File: src/rtl/keypad_scanner.sv
// Row-scanning 4x4 keypad controller with per-scan debounce and a CPU-readable key store.
// Build option KEYPAD_FIFO_EN: 4-entry FIFO store instead of a single holding register.
module keypad_scanner #(
    parameter int unsigned SCAN_DIV = 25000,
    parameter int unsigned DEBOUNCE = 3
) (
    input  logic       clk,
    input  logic       reset,
    output logic [3:0] rowwrite,
    input  logic [3:0] colread,
    input  logic       ack,
    input  logic       statusordata,
    output logic [3:0] keyout
);
    localparam int unsigned DivW = (SCAN_DIV > 1) ? $clog2(SCAN_DIV) : 1;
    localparam int unsigned CntW = (DEBOUNCE > 1) ? $clog2(DEBOUNCE + 1) : 1;
    localparam logic [DivW-1:0] DivLast = DivW'(SCAN_DIV - 1);
    localparam logic [CntW-1:0] DebMax = CntW'(DEBOUNCE);
    localparam bit DebOne = (DEBOUNCE <= 1);

    typedef enum logic [1:0] {StIdle, StDebounce, StHeld} state_e;

    logic [DivW-1:0] div_q, div_d;
    logic [1:0]      row_q, row_d;
    logic            acc_hit_q, acc_hit_d;
    logic [3:0]      acc_code_q, acc_code_d;
    state_e          state_q, state_d;
    logic [CntW-1:0] cnt_q, cnt_d, cnt_inc;
    logic [3:0]      cand_q, cand_d;
    logic            ack_q;

    logic       row_last, scan_last;
    logic       col_hit;
    logic [1:0] col_idx;
    logic       scan_hit;
    logic [3:0] scan_code;
    logic       capture;
    logic       ack_edge;
    logic       drop;
    logic       valid;
    logic [3:0] head;
    logic       overrun_q, overrun_d;

    assign row_last  = (div_q == DivLast);
    assign scan_last = row_last && (row_q == 2'd3);
    assign rowwrite  = ~(4'b0001 << row_q);
    assign ack_edge  = ack && !ack_q;
    assign cnt_inc   = cnt_q + CntW'(1);

    always_comb begin
        div_d = div_q + DivW'(1);
        row_d = row_q;
        if (row_last) begin
            div_d = '0;
            row_d = row_q + 2'd1;
        end
    end

    // Lowest low column wins.
    always_comb begin
        col_hit = 1'b0;
        col_idx = 2'd0;
        for (int i = 3; i >= 0; i--) begin
            if (!colread[i]) begin
                col_hit = 1'b1;
                col_idx = 2'(i);
            end
        end
    end

    // First hit of the scan is kept; the final row's sample is folded in at scan end.
    always_comb begin
        acc_hit_d  = acc_hit_q;
        acc_code_d = acc_code_q;
        if (row_last && col_hit && !acc_hit_q) begin
            acc_hit_d  = 1'b1;
            acc_code_d = {row_q, col_idx};
        end
        if (scan_last) begin
            acc_hit_d  = 1'b0;
            acc_code_d = 4'h0;
        end
    end

    assign scan_hit  = acc_hit_q || col_hit;
    assign scan_code = acc_hit_q ? acc_code_q : {row_q, col_idx};

    always_comb begin
        state_d = state_q;
        cnt_d   = cnt_q;
        cand_d  = cand_q;
        capture = 1'b0;
        if (scan_last) begin
            unique case (state_q)
                StIdle: begin
                    if (scan_hit) begin
                        cand_d = scan_code;
                        cnt_d  = CntW'(1);
                        if (DebOne) begin
                            capture = 1'b1;
                            state_d = StHeld;
                        end else begin
                            state_d = StDebounce;
                        end
                    end
                end
                StDebounce: begin
                    if (!scan_hit) begin
                        state_d = StIdle;
                        cnt_d   = '0;
                    end else if (scan_code != cand_q) begin
                        cand_d = scan_code;
                        cnt_d  = CntW'(1);
                    end else begin
                        cnt_d = cnt_inc;
                        if (cnt_inc == DebMax) begin
                            capture = 1'b1;
                            state_d = StHeld;
                        end
                    end
                end
                StHeld: begin
                    if (!scan_hit) begin
                        state_d = StIdle;
                        cnt_d   = '0;
                    end
                end
                default: state_d = StIdle;
            endcase
        end
    end

    always_ff @(posedge clk) begin
        if (reset) begin
            div_q      <= '0;
            row_q      <= 2'd0;
            acc_hit_q  <= 1'b0;
            acc_code_q <= 4'h0;
            state_q    <= StIdle;
            cnt_q      <= '0;
            cand_q     <= 4'h0;
            ack_q      <= 1'b0;
            overrun_q  <= 1'b0;
        end else begin
            div_q      <= div_d;
            row_q      <= row_d;
            acc_hit_q  <= acc_hit_d;
            acc_code_q <= acc_code_d;
            state_q    <= state_d;
            cnt_q      <= cnt_d;
            cand_q     <= cand_d;
            ack_q      <= ack;
            overrun_q  <= overrun_d;
        end
    end

`ifdef KEYPAD_FIFO_EN
    logic [3:0] mem_q [4];
    logic [1:0] rd_q, rd_d, wr_q, wr_d;
    logic [2:0] fcnt_q, fcnt_d;
    logic       wr_en;

    // Pop is applied before the push so a same-cycle capture can use the freed slot.
    always_comb begin
        rd_d   = rd_q;
        wr_d   = wr_q;
        fcnt_d = fcnt_q;
        drop   = 1'b0;
        wr_en  = 1'b0;
        if (ack_edge && (fcnt_q != 3'd0)) begin
            rd_d   = rd_q + 2'd1;
            fcnt_d = fcnt_q - 3'd1;
        end
        if (capture) begin
            if (fcnt_d == 3'd4) begin
                drop = 1'b1;
            end else begin
                wr_en  = 1'b1;
                wr_d   = wr_q + 2'd1;
                fcnt_d = fcnt_d + 3'd1;
            end
        end
    end

    always_ff @(posedge clk) begin
        if (reset) begin
            rd_q   <= 2'd0;
            wr_q   <= 2'd0;
            fcnt_q <= 3'd0;
            for (int i = 0; i < 4; i++) mem_q[i] <= 4'h0;
        end else begin
            rd_q   <= rd_d;
            wr_q   <= wr_d;
            fcnt_q <= fcnt_d;
            if (wr_en) mem_q[wr_q] <= scan_code;
        end
    end

    assign valid = (fcnt_q != 3'd0);
    assign head  = mem_q[rd_q];
`else
    logic [3:0] hold_q, hold_d;
    logic       occ_q, occ_d;

    always_comb begin
        hold_d = hold_q;
        occ_d  = occ_q;
        drop   = 1'b0;
        if (ack_edge) occ_d = 1'b0;
        if (capture) begin
            if (occ_d) begin
                drop = 1'b1;
            end else begin
                hold_d = scan_code;
                occ_d  = 1'b1;
            end
        end
    end

    always_ff @(posedge clk) begin
        if (reset) begin
            hold_q <= 4'h0;
            occ_q  <= 1'b0;
        end else begin
            hold_q <= hold_d;
            occ_q  <= occ_d;
        end
    end

    assign valid = occ_q;
    assign head  = hold_q;
`endif

    always_comb begin
        overrun_d = overrun_q;
        if (ack_edge) overrun_d = 1'b0;
        if (drop) overrun_d = 1'b1;
    end

    assign keyout = statusordata ? {2'b00, overrun_q, valid} : (valid ? head : 4'h0);

endmodule

File: config.mk
export PLATFORM = asap7
export DESIGN_NAME = keypad_scanner
export DESIGN_NICKNAME = d
export VERILOG_FILES = /design/src/rtl/keypad_scanner.sv
export SDC_FILE = /design/constraint.sdc
export NUM_CORES = 1
export LEC_CHECK = 0
export ABC_AREA = 0
export BUFFER_PORTS_ARGS = -buffer_cell BUFx2_ASAP7_75t_R
export CORE_MARGIN = 1.2
export CORE_UTILIZATION = 43
export CORNER = BC
export CTS_CLUSTER_DIAMETER = 50
export DETAILED_ROUTE_END_ITERATION = 10
export PLACE_DENSITY = 0.67
export SYNTH_ARGS = -nofsm -noshare
export SYNTH_HDL_FRONTEND = slang
export SYNTH_SLANG_ARGS = --single-unit
File: constraint.sdc
# times in ps, capacitances in fF
create_clock -name clk -period 220 [get_ports clk]
set_clock_uncertainty 20 [all_clocks]
set_input_delay 55 -clock clk [delete_from_list [all_inputs] [get_ports clk]]
set_output_delay 55 -clock clk [all_outputs]
set_load 2 [all_outputs]
; Word-level counts from Yosys, hierarchy flattened
; Index checks and enable logic that the tools add are counted.
[word_totals]
wordCells = 81
regBits = 37
input_bits = 8
output_inout_bits = 8
[op_classes]
n_reduce_logical = 17
shifts = 1
bitwise = 2
eq_ne = 12
muxes = 35
addsub = 3
[op_table]
columns = cell, n
row1 = $mux W4, 6
row2 = $mux W2, 11
row3 = $add A15 B1 Y15 const B, 1
row4 = $eq A15 B15 Y1 const B, 1
row5 = $mux W1, 15
row6 = $pmux W2 S3, 2
row7 = $reduce_and A5 Y1, 2
row8 = $ne A2 B2 Y1 const B, 4
row9 = $pmux W4 S2, 1
row10 = $eq A2 B2 Y1 const B, 3
row11 = $ne A3 B3 Y1 const B, 2
row12 = $add A2 B1 Y2 const B, 2
row13 = $logic_and A1 B1 Y1, 4
row14 = $ne A4 B4 Y1, 1
row15 = $not A4 Y4, 1
row16 = $reduce_and A4 Y1, 1
row17 = $reduce_bool A2 Y1, 2
row18 = $reduce_or A2 Y1, 2
row19 = $shl A1 B2 Y4 const A, 1
row20 = $reduce_bool A3 Y1, 1
row21 = $eq A2 B1 Y1 const B, 1
row22 = $logic_not A1 Y1, 2
row23 = $logic_not A2 Y1, 1
row24 = $reduce_and A2 Y1, 1
row25 = other kinds (2), 2

; Longest topological paths before layout
; Gate-level depths: netlist of the first run.
[logic_depth]
word_depth = 12
depth_mapped = 8
mapped_depth_nobuf = 6

; Worst setup path before layout of the first run
; OpenSTA, ideal clock, no wires.
[synth_path]
path_type = reg-to-reg
start = register div_q[1]
end = register div_q[14]
setup_time_ps = 14.9
setup_slack_ps = -22.1
synth_period_minus_slack_ps = 242.1
required_time_ps = 185.1
stages_incl_launch_ff = 7
path_buffers = 0
t_arrival_ps = 207.2
path_cell_list = DFFHQNx1 > OR5x1 > OR5x1 > OR3x2 > NOR2x2 > XNOR2x1 > AND2x4
[synth_via]
elab_chain_cells = 2
word_cells_on_any_way = 3
cone_classes = add/sub (1) / eq/ne (1) / reduce/logical (1)
[synth_lines]
columns = item, line_no
row1 = from (decl), 23  ; logic [DivW-1:0] div_q, div_d;
row2 = from (signal assigned), 145  ; div_q <= div_d;
row3 = "parallel branches: the longest is 2 deep, another holds $add A15 B1 Y15", --
; Parallel ways; which one is timed is not known.
; A chain may end at the register's enable or synchronous reset.

; Final worst setup path of the first run
[layout_path]
start = register acc_hit_q
end = register hold_q[3], in the netlist head[3]
[layout_via]
elab_chain_cells = 7
word_cells_on_any_way = 8
cone_classes = eq/ne (1) / mux (5) / reduce/logical (2)
[layout_lines]
columns = item, line_no
row1 = from (decl), 25  ; logic acc_hit_q, acc_hit_d;
row2 = from (signal assigned), 147  ; acc_hit_q <= acc_hit_d;
row3 = $mux W4, 86  ; assign scan_code = acc_hit_q ? acc_code_q : {row_q, col_idx};
row4 = $ne A4 B4 Y1, 111  ; end else if (scan_code != cand_q) begin
row5 = $mux W1, 111
row6 = $mux W1, 108  ; if (!scan_hit) begin
row7 = $mux W1, 94  ; unique case (state_q)
row8 = $mux W1, 93  ; if (scan_last) begin
row9 = $reduce_and A2 Y1 (no source line), --
row10 = to (signal assigned), 225  ; hold_q <= hold_d;
row11 = to (decl), 202  ; logic [3:0] hold_q, hold_d;
; Parallel ways exist; a longest one is shown, timed or not.

==> run metrics, run 1 <==
outcome complete, but fails checks; failing checks negative setup slack; worst vdd ir around 0.0026 V; Setup crit start kind flip-flop; CTS sink count 37; Crit. End Element flip-flop; vias in the first global route between 2,000 and 2,500; Static Leak 27.3 nW; maxcap violations 0; critical path's largest stage delay ~53 ps; hpwl dp about 390 um; WHS 9.05 ps; Syn Area/Cell 0.125 um^2; Post-Syn Instances 238; H-Tree Depth 2; synth top area cells DFFHQNx1 (36%), NAND2x1 (5.3%), AND3x1 (4.7%); share of cells above drive strength 1 42.8%; Worst EP arrival around 230 ps; CTS clk-pin slew, worst paths ~23 ps; antenna cells 0; Finished Core Util a little under three fifths; total grt overflow 0; gp weighted congestion ~0.57; Vias per Instance 6.11; Final TNS setup -16.0 ps; total I/O pin count 16; Power Total 426 uW; Final #Nets roughly 310; post-synth net total roughly 250; critical path fanouts, max 10; multi-input combinational cell area about 17 um^2; Die X between 10 and 15 um; CTS root buf BUFx2; clock tree buffer depth 2; synthesis-stage register bit count 37; placed cell count about 340; Final Hold Fails 0; pwr dens between 10,000 and 15,000 nW/um^2; FF+latch area about 11 um^2; Post-DRT Antenna Nets 0; final setup fails 4; Synth Flop Type DFFHQNx1; RSZ-0062 raised after global routing yes; final period utilization 103%; wire length on M2 between 200 and 250 um; Final Non-Filler Cells 359; WS Path Type flip-flop to flip-flop; worst skew pair latency ~39 ps; Routed WL around 500 um; CP max stage cell DFFHQNx2; sequential fraction of the synthesis area around 36%; top cell type's share of synthesized area a little over a third; largest net degree at the start of global routing 19; worst-margin pin slew between 50 and 60 ps; core area between 60 and 70 um^2; DIE HEIGHT about 11 um; # port buffers 15; area added between synthesis and finish 25.1%; fin crit period 226 ps; die area 115 um^2; drt drc 0; routed vias 2,193; unique cell type count in the Yosys netlist 35; area leader, netlist DFFHQNx1; global-route wire length before repair between 800 and 900 um; CTS tree done; initial core utilization between 40% and 50%; M4 wire len about 27 um; GRT Overall Usage approximately 5.9%; Post-synth ARST share 0%; TritonCTS buffer count 5; final worst slack -5.62 ps; Ys Warns 1; Worst EP required 228 ps; filler cell count approximately 380; DRT iter0 DRCs 22; row count 30; Fmax 4.43 GHz; First-pass DRT Iterations 2; synthesized area slightly below 30 um^2; HP Class primary input to flip-flop; crit path cell chain AND3x1 > AO22x2 > XNOR2x2 > AO21x1 > BUFx6f > OR5x1 > OAI21x1; WL per Instance 1.43 um; M3 wire len 235 um; Rel. slew slack around four fifths; max-slew violation count 0
## timing repair
item | CTS | global route
setup buffers | 8 | 5
pin swaps | 10 | 5
setup endpoints to repair | 11 | 16
gates resized for setup | 5 | 4
hold buffers | 0 | 0
## critical path, delay by kind of cell, from the launching register on
family / cells / cell delay, ps
simple gates: 2 / 58
buf+inv: 1 / 16
xor+xnor: 1 / 25
flops: 1 / 53
compound gates: 3 / 42
## synth_stat cells, types with 2 or more instances
cell and number:
BUFx3 3, AO21x1 15, OA31x2 2, OR4x1 10, BUFx2 6, OR2x2 15, XOR2x2 3, NOR2x1 6
INVx1 28, DFFHQNx1 37, AOI21x1 11, OAI21x1 8, AND3x1 16, XNOR2x2 4, OA211x2 4, NAND2x1 18
NOR3x1 2, OR3x1 14, AND4x1 4, AND5x1 2, AND2x2 11, OR3x4 2, OA21x2 2, OR5x1 4
## final cells by class
type                    count  area share (%)
multi-input cells         162            46.5
flip-flops and latches     37            29.0
repair buffers             63            14.7
well taps                  60            4.69
inverters                  29            3.48
clock buffers               8            1.56
## cells by family (layout without fill, tap and decap cells)
| family | Yosys count | in the layout | share of synthesized area [%] |
|---|---|---|---|
| flip-flops | 37 | 37 | 36.2 |
| buffers and inverters | 39 | 100 | 7.14 |
| XOR/XNOR | 8 | 8 | 4.35 |
| AND/OR/NAND/NOR | 108 | 108 | 34.4 |
| AO/OA/AOI/OAI | 46 | 46 | 17.9 |
## cell usage in the layout, fill, tap and decap left out, types with 2 or more instances in the layout
cell,n
AO21x1,14
BUFx3,44
DFFHQNx2,2
NOR3x1,2
BUFx2,23
OR2x2,15
AND4x1,4
OR3x1,13
INVx2,2
AND3x1,16
XOR2x2,3
AND5x2,2
BUFx6f,3
OA31x2,2
OA211x2,4
OR5x1,4
XNOR2x2,4
NAND2x1,18
OR3x4,2
OAI21x1,8
OR3x2,2
INVx1,27
OA21x2,2
OR4x1,10
NOR2x2,2
NOR2x1,5
DFFHQNx1,35
AND2x2,11
AOI21x1,11
## stage by stage
step	area, um^2	setup WS, ps
2_1_floorplan	29.9	-21.6
3_3_place_gp	35.0	-23.8
3_5_place_dp	35.0	-25.5
4_1_cts	36.6	-5.76
5_1_grt	37.3	-10.9
6_report	37.3	-5.62
## path summary, 6_finish.rpt
path	start	to	slack, ps	cells after the start
worst max-delay path	acc_hit_q$_SDFFE_PP0P_	head[3]$_SDFFE_PP0P_	-6	7
worst min-delay path	ack	overrun_q$_SDFFE_PP0P_	9	2
worst max register to register	acc_hit_q$_SDFFE_PP0P_	head[3]$_SDFFE_PP0P_	-6	7
worst min register to register	overrun_q$_SDFFE_PP0P_	overrun_q$_SDFFE_PP0P_	23	1
## layer usage
| metal | part of all wire (%) | global-route usage (%) |
|---|---|---|
| M7 | 0 | 0 |
| M4 | 5.3 | 1.50 |
| M6 | 0 | 0 |
| M2 | 46 | 14.1 |
| M3 | 46 | 11.0 |
| M5 | 2.7 | 2.29 |
## power breakdown
group / switching, mW / total [mW] / internal [mW]
logic: 0.0201 / 0.0395 / 0.0193
clock network: 0.0830 / 0.131 / 0.0480
registers: 0.00167 / 0.256 / 0.254
total: 0.105 / 0.426 / 0.321
## sequential cells by signal, indices dropped and copies added (netlist names), 2 cells and up
name        count
row_q           2
acc_code_q      4
head            4
div_q          15
state_q         2
cand_q          4
cnt_q           2
No activity file was read; power rests on OpenSTA's default activity.
==> run 2, diff against run 1 <==
--- a/config.mk
+++ b/config.mk
@@ -13,6 +13,7 @@
 export CTS_CLUSTER_DIAMETER = 50
 export DETAILED_ROUTE_END_ITERATION = 10
 export PLACE_DENSITY = 0.67
+export RECOVER_POWER = 25
 export SYNTH_ARGS = -nofsm -noshare
 export SYNTH_HDL_FRONTEND = slang
 export SYNTH_SLANG_ARGS = --single-unit
==> run metrics, run 2 (synthesized netlist as in run 1, its figures left out) <==
outcome complete, but fails checks; failing checks negative setup slack; commonest non-fill, non-tap cell in the layout BUFx3; core area roughly 67 um^2; Routed WL about 510 um; worst skew pair latency about 39 ps; TritonCTS buffer count 5; DRT iter0 DRCs 22; Rel. slew slack 81.3%; critical path's largest stage delay ~53 ps; pwr dens between 10,000 and 15,000 nW/um^2; share of cells above drive strength 1 42.8%; row count 30; DIE HEIGHT roughly 11 um; crit path cell chain AND3x1 > AO22x2 > XNOR2x2 > AO21x1 > BUFx6f > OR5x1 > OAI21x1; vias in the first global route 2,106; CTS clk-pin slew, worst paths between 20 and 25 ps; maxcap violations 0; Worst EP required between 200 and 250 ps; Crit. End Element flip-flop; Hold Path Origin ack; antenna cells 0; Vias per Instance roughly 6.1; Static Leak approximately 27 nW; fin crit period ~230 ps; CTS sink count 37; worst vdd ir roughly 0.0026 V; largest net degree at the start of global routing 19; Fmax 4.43 GHz; Setup crit start kind flip-flop; H-Tree Depth 2; reg2reg start acc_hit_q$_SDFFE_PP0P_; worst-margin pin slew approximately 60 ps; max-slew violation count 0; global-route wire length before repair around 880 um; Reg with most FFs div_q; pre-CTS WS -25.5 ps; final worst slack -5.62 ps; First-pass DRT Iterations 2; gp weighted congestion approximately 0.57; commonest non-fill, non-tap cells in the layout BUFx3 (43), DFFHQNx1 (35), INVx1 (27); Final #Nets about 300; CTS root buf BUFx2; filler cell count 375; critical path launch point acc_hit_q$_SDFFE_PP0P_; final setup fails 4; HP Class primary input to flip-flop; total I/O pin count 16; critical path fanouts, max 10; Die X 10.7 um; CP max stage cell DFFHQNx2; # port buffers 15; Largest register FFs 15; Worst EP arrival approximately 230 ps; area added between synthesis and finish 25.0%; RSZ-0062 raised after global routing yes; WS Path Type flip-flop to flip-flop; Final Hold Fails 0; GRT Overall Usage 5.91%; hpwl dp approximately 390 um; final period utilization 103%; FF+latch area ~11 um^2; die area 115 um^2; Final TNS setup -16.0 ps; Post-DRT Antenna Nets 0; total grt overflow 0; CTS tree done; multi-input combinational cell area 17.4 um^2; drt drc 0; WL per Instance 1.43 um; clock tree buffer depth 2; routed vias roughly 2,200; initial core utilization between 40% and 50%
## run 2: worst max-delay path: cells and delay by family, from the launching register on
family                 cells  cell delay, ps
AO/OA/AOI/OAI              3              42
XOR/XNOR                   1              25
buffers and inverters      1              16
flip-flops                 1              53
AND/OR/NAND/NOR            2              58
## run 2: worst paths after layout
check	slack, ps	cells after the start	end
worst max-delay path	-6	7	head[3]$_SDFFE_PP0P_
worst min-delay path	9	2	overrun_q$_SDFFE_PP0P_
worst min register to register	23	1	overrun_q$_SDFFE_PP0P_
worst max register to register	-6	7	head[3]$_SDFFE_PP0P_
## run 2: layer usage
layer,up-vias,GRT usage (%),wire (um)
M1,932,-,-
M7,-,0,0
M6,0,0,0
M5,0,2.29,14
M2,1170,14.1,236
M4,11,1.50,27
M3,81,11.0,235
## run 2: report_power, final
group	switching (mW)	internal [mW]
registers	0.00164	0.254
logic	0.0201	0.0191
clock network	0.0830	0.0480
## run 2: through the flow
step / instances / hold slack [ps] / power [mW] / util (%) / area [um^2]
global placement: 338 / 22.0 / 0.303 / 52.4 / 35.0
finish: 359 / 9.05 / 0.426 / 55.7 / 37.3
floorplan: 238 / 20.3 / 0.293 / - / 29.9
detailed placement: 338 / 23.6 / 0.303 / 52.4 / 35.0
global route: 359 / 7.51 / 0.438 / 55.7 / 37.3
CTS: 354 / 8.38 / 0.428 / 54.7 / 36.6
## run 2: layout make-up
class                      instances  area share, %
timing repair buffer              63           14.7
multi-input combinational        162           46.6
clock buffer                       8           1.56
sequential                        37           29.0
tap                               60           4.69
inverter                          29           3.48
## run 2: timing repair
item | in CTS | in global routing
pin swaps | 10 | 5
setup endpoints to repair | 11 | 16
hold buffers | 0 | 0
setup buffers | 8 | 5
gates resized for setup | 5 | 4
==> run 3, diff against run 2 <==
--- a/config.mk
+++ b/config.mk
@@ -6,6 +6,7 @@
 export NUM_CORES = 1
 export LEC_CHECK = 0
 export ABC_AREA = 0
+export ABC_CLOCK_PERIOD_IN_PS = 220
 export BUFFER_PORTS_ARGS = -buffer_cell BUFx2_ASAP7_75t_R
 export CORE_MARGIN = 1.2
 export CORE_UTILIZATION = 43
@@ -14,6 +15,7 @@
 export DETAILED_ROUTE_END_ITERATION = 10
 export PLACE_DENSITY = 0.67
 export RECOVER_POWER = 25
+export SKIP_LAST_GASP = 1
 export SYNTH_ARGS = -nofsm -noshare
 export SYNTH_HDL_FRONTEND = slang
 export SYNTH_SLANG_ARGS = --single-unit
==> constraint.sdc (replaced) <==
# times in ps, capacitances in fF
create_clock -name clk -period 220 [get_ports clk]
set_clock_uncertainty 20 [all_clocks]
set_input_delay 55 -clock clk [delete_from_list [all_inputs] [get_ports clk]]
set_output_delay 55 -clock clk [all_outputs]
set_load 1 [all_outputs]
==> run metrics, run 3 (synthesized netlist as in run 1, its figures left out) <==
outcome complete, but fails checks; failing checks negative setup slack; total grt overflow 0; hpwl dp 390 um; Hold Path Origin ack; Finished Core Util between 50% and 60%; Worst EP required between 200 and 250 ps; final period utilization 103%; commonest non-fill, non-tap cell in the layout BUFx3; CTS root buf BUFx2; Setup crit start kind flip-flop; total I/O pin count 16; critical path fanouts, max 10; H-Tree Depth 2; Final Hold Fails 0; clock tree buffer depth 2; Reg2Reg Setup Slack -6 ps; CTS clk-pin slew, worst paths 23 ps; CTS sink count 37; critical path's largest stage delay around 53 ps; CP max stage cell DFFHQNx2; WL per Instance about 1.4 um; post-layout instance area between 30 and 40 um^2; RSZ-0062 raised after global routing yes; Final #Nets 306; initial core utilization ~45%; # port buffers 15; Power Total 426 uW; die area around 120 um^2; Rel. slew slack 81.3%; wire length on M2 232 um; largest net degree at the start of global routing 19; # hold bufs at CTS 0; Worst R2R End head[3]$_SDFFE_PP0P_; CTS tree done; M4 wire len between 30 and 40 um; Switching Power approximately 100 uW; row count 30; reg2reg start acc_hit_q$_SDFFE_PP0P_; power share of the clock group 30.8%; Final TNS setup -15.7 ps; Post-DP Area between 30 and 40 um^2; Reg with most FFs div_q; final setup fails 4; vias in the first global route roughly 2,100; M3 wire len approximately 240 um; Die X roughly 11 um; Hold Crit Depth 2; core area about 67 um^2; Pint approximately 320 uW; pre-CTS WS -25.5 ps; commonest non-fill, non-tap cells in the layout BUFx3 (43), DFFHQNx1 (35), INVx1 (27); Static Leak about 27 nW; crit path cell chain AND3x1 > AO22x2 > XNOR2x2 > AO21x1 > BUFx6f > OR5x1 > OAI21x1; worst skew pair latency between 30 and 40 ps; maxcap violations 0; routed vias 2,196; gp weighted congestion 0.573; Largest register FFs 15; final worst slack -5.56 ps; Routed WL between 500 and 600 um; worst-margin pin slew approximately 60 ps; WS Path Type flip-flop to flip-flop; share of cells above drive strength 1 42.5%; share of power burned in registers ~60%; hold path endpoint overrun_q$_SDFFE_PP0P_; worst vdd ir 0.00261 V; Comb power frac under 10%; First-pass DRT Iterations 2; Post-DRT Antenna Nets 0; drt drc 0; DIE HEIGHT roughly 11 um; global-route wire length before repair 879 um; antenna cells 0; Crit. End Element flip-flop; HP Class primary input to flip-flop; Vias per Instance a little over 6; Fmax 4.43 GHz; pwr dens between 10,000 and 15,000 nW/um^2; DRT iter0 DRCs 22; fin crit period 226 ps; switching share of power between 20% and 30%; Worst EP arrival around 230 ps; area added between synthesis and finish 24.8%; TritonCTS buffer count 5; max-slew violation count 0; GRT Overall Usage 5.91%; r2r worst-path depth 7
run 3: cell count changes in the layout (fill, tap and decap cells not counted):
cell    change
NOR2x2      -1
NOR2x1      +1
run 3: power by group through the flow:
stage,logic (mW),registers [mW],clock network (mW)
floorplan,0.0258,0.267,0
global placement,0.0368,0.266,0
detailed placement,0.0370,0.266,0
CTS,0.0390,0.256,0.133
global route,0.0411,0.256,0.141
finish,0.0392,0.256,0.131
run 3: per-stage QoR:
step / hold slack, ps / std cells
6_report: 9.06 / 359
5_1_grt: 7.51 / 359
4_1_cts: 8.38 / 354
3_5_place_dp: 23.6 / 338
3_3_place_gp: 22.0 / 338
2_1_floorplan: 20.3 / 238
run 3: how the worst max path moves through the flow:
stage,startpoint,to,slack (ps)
2_1_floorplan,div_q[0]$_SDFF_PP0_,div_q[14]$_SDFF_PP0_,-22
3_3_place_gp,colread[1],head[3]$_SDFFE_PP0P_,-24
3_5_place_dp,colread[1],head[3]$_SDFFE_PP0P_,-26
4_1_cts,div_q[4]$_SDFF_PP0_,head[2]$_SDFFE_PP0P_,-6
5_1_grt,acc_hit_q$_SDFFE_PP0P_,head[2]$_SDFFE_PP0P_,-11
6_report,acc_hit_q$_SDFFE_PP0P_,head[3]$_SDFFE_PP0P_,-6
run 3: what timing repair did:
action / in CTS / in global routing
endpoints found under the setup margin: 11 / 15
pin swaps: 10 / 5
gates resized for setup: 5 / 3
setup buffers: 8 / 5
gates cloned: 0 / 0
run 3: layout make-up:
type                       instances  area [um^2]
inverter                          29         1.30
timing repair buffer              63         5.48
sequential                        37         10.8
clock buffer                       8        0.583
fill                             375         29.7
tap                               60         1.75
multi-input combinational        162         17.3
run 3: metal layers:
metal,track usage (%),share of wire (%),vias to the layer above
M1,-,-,932
M7,0,0,-
M3,11.0,46,87
M5,2.29,2.7,0
M2,14.1,45,1166
M6,0,0,0
M4,1.50,6.0,11
run 3: critical path: cells and delay by family (launching register included):
| kind | cells | cell delay [ps] |
|---|---|---|
| xor gates and xnor gates | 1 | 25 |
| DFF | 1 | 53 |
| and+or+nand+nor | 2 | 58 |
| AOI/OAI and AO/OA | 3 | 42 |
| buffers and inverters | 1 | 16 |
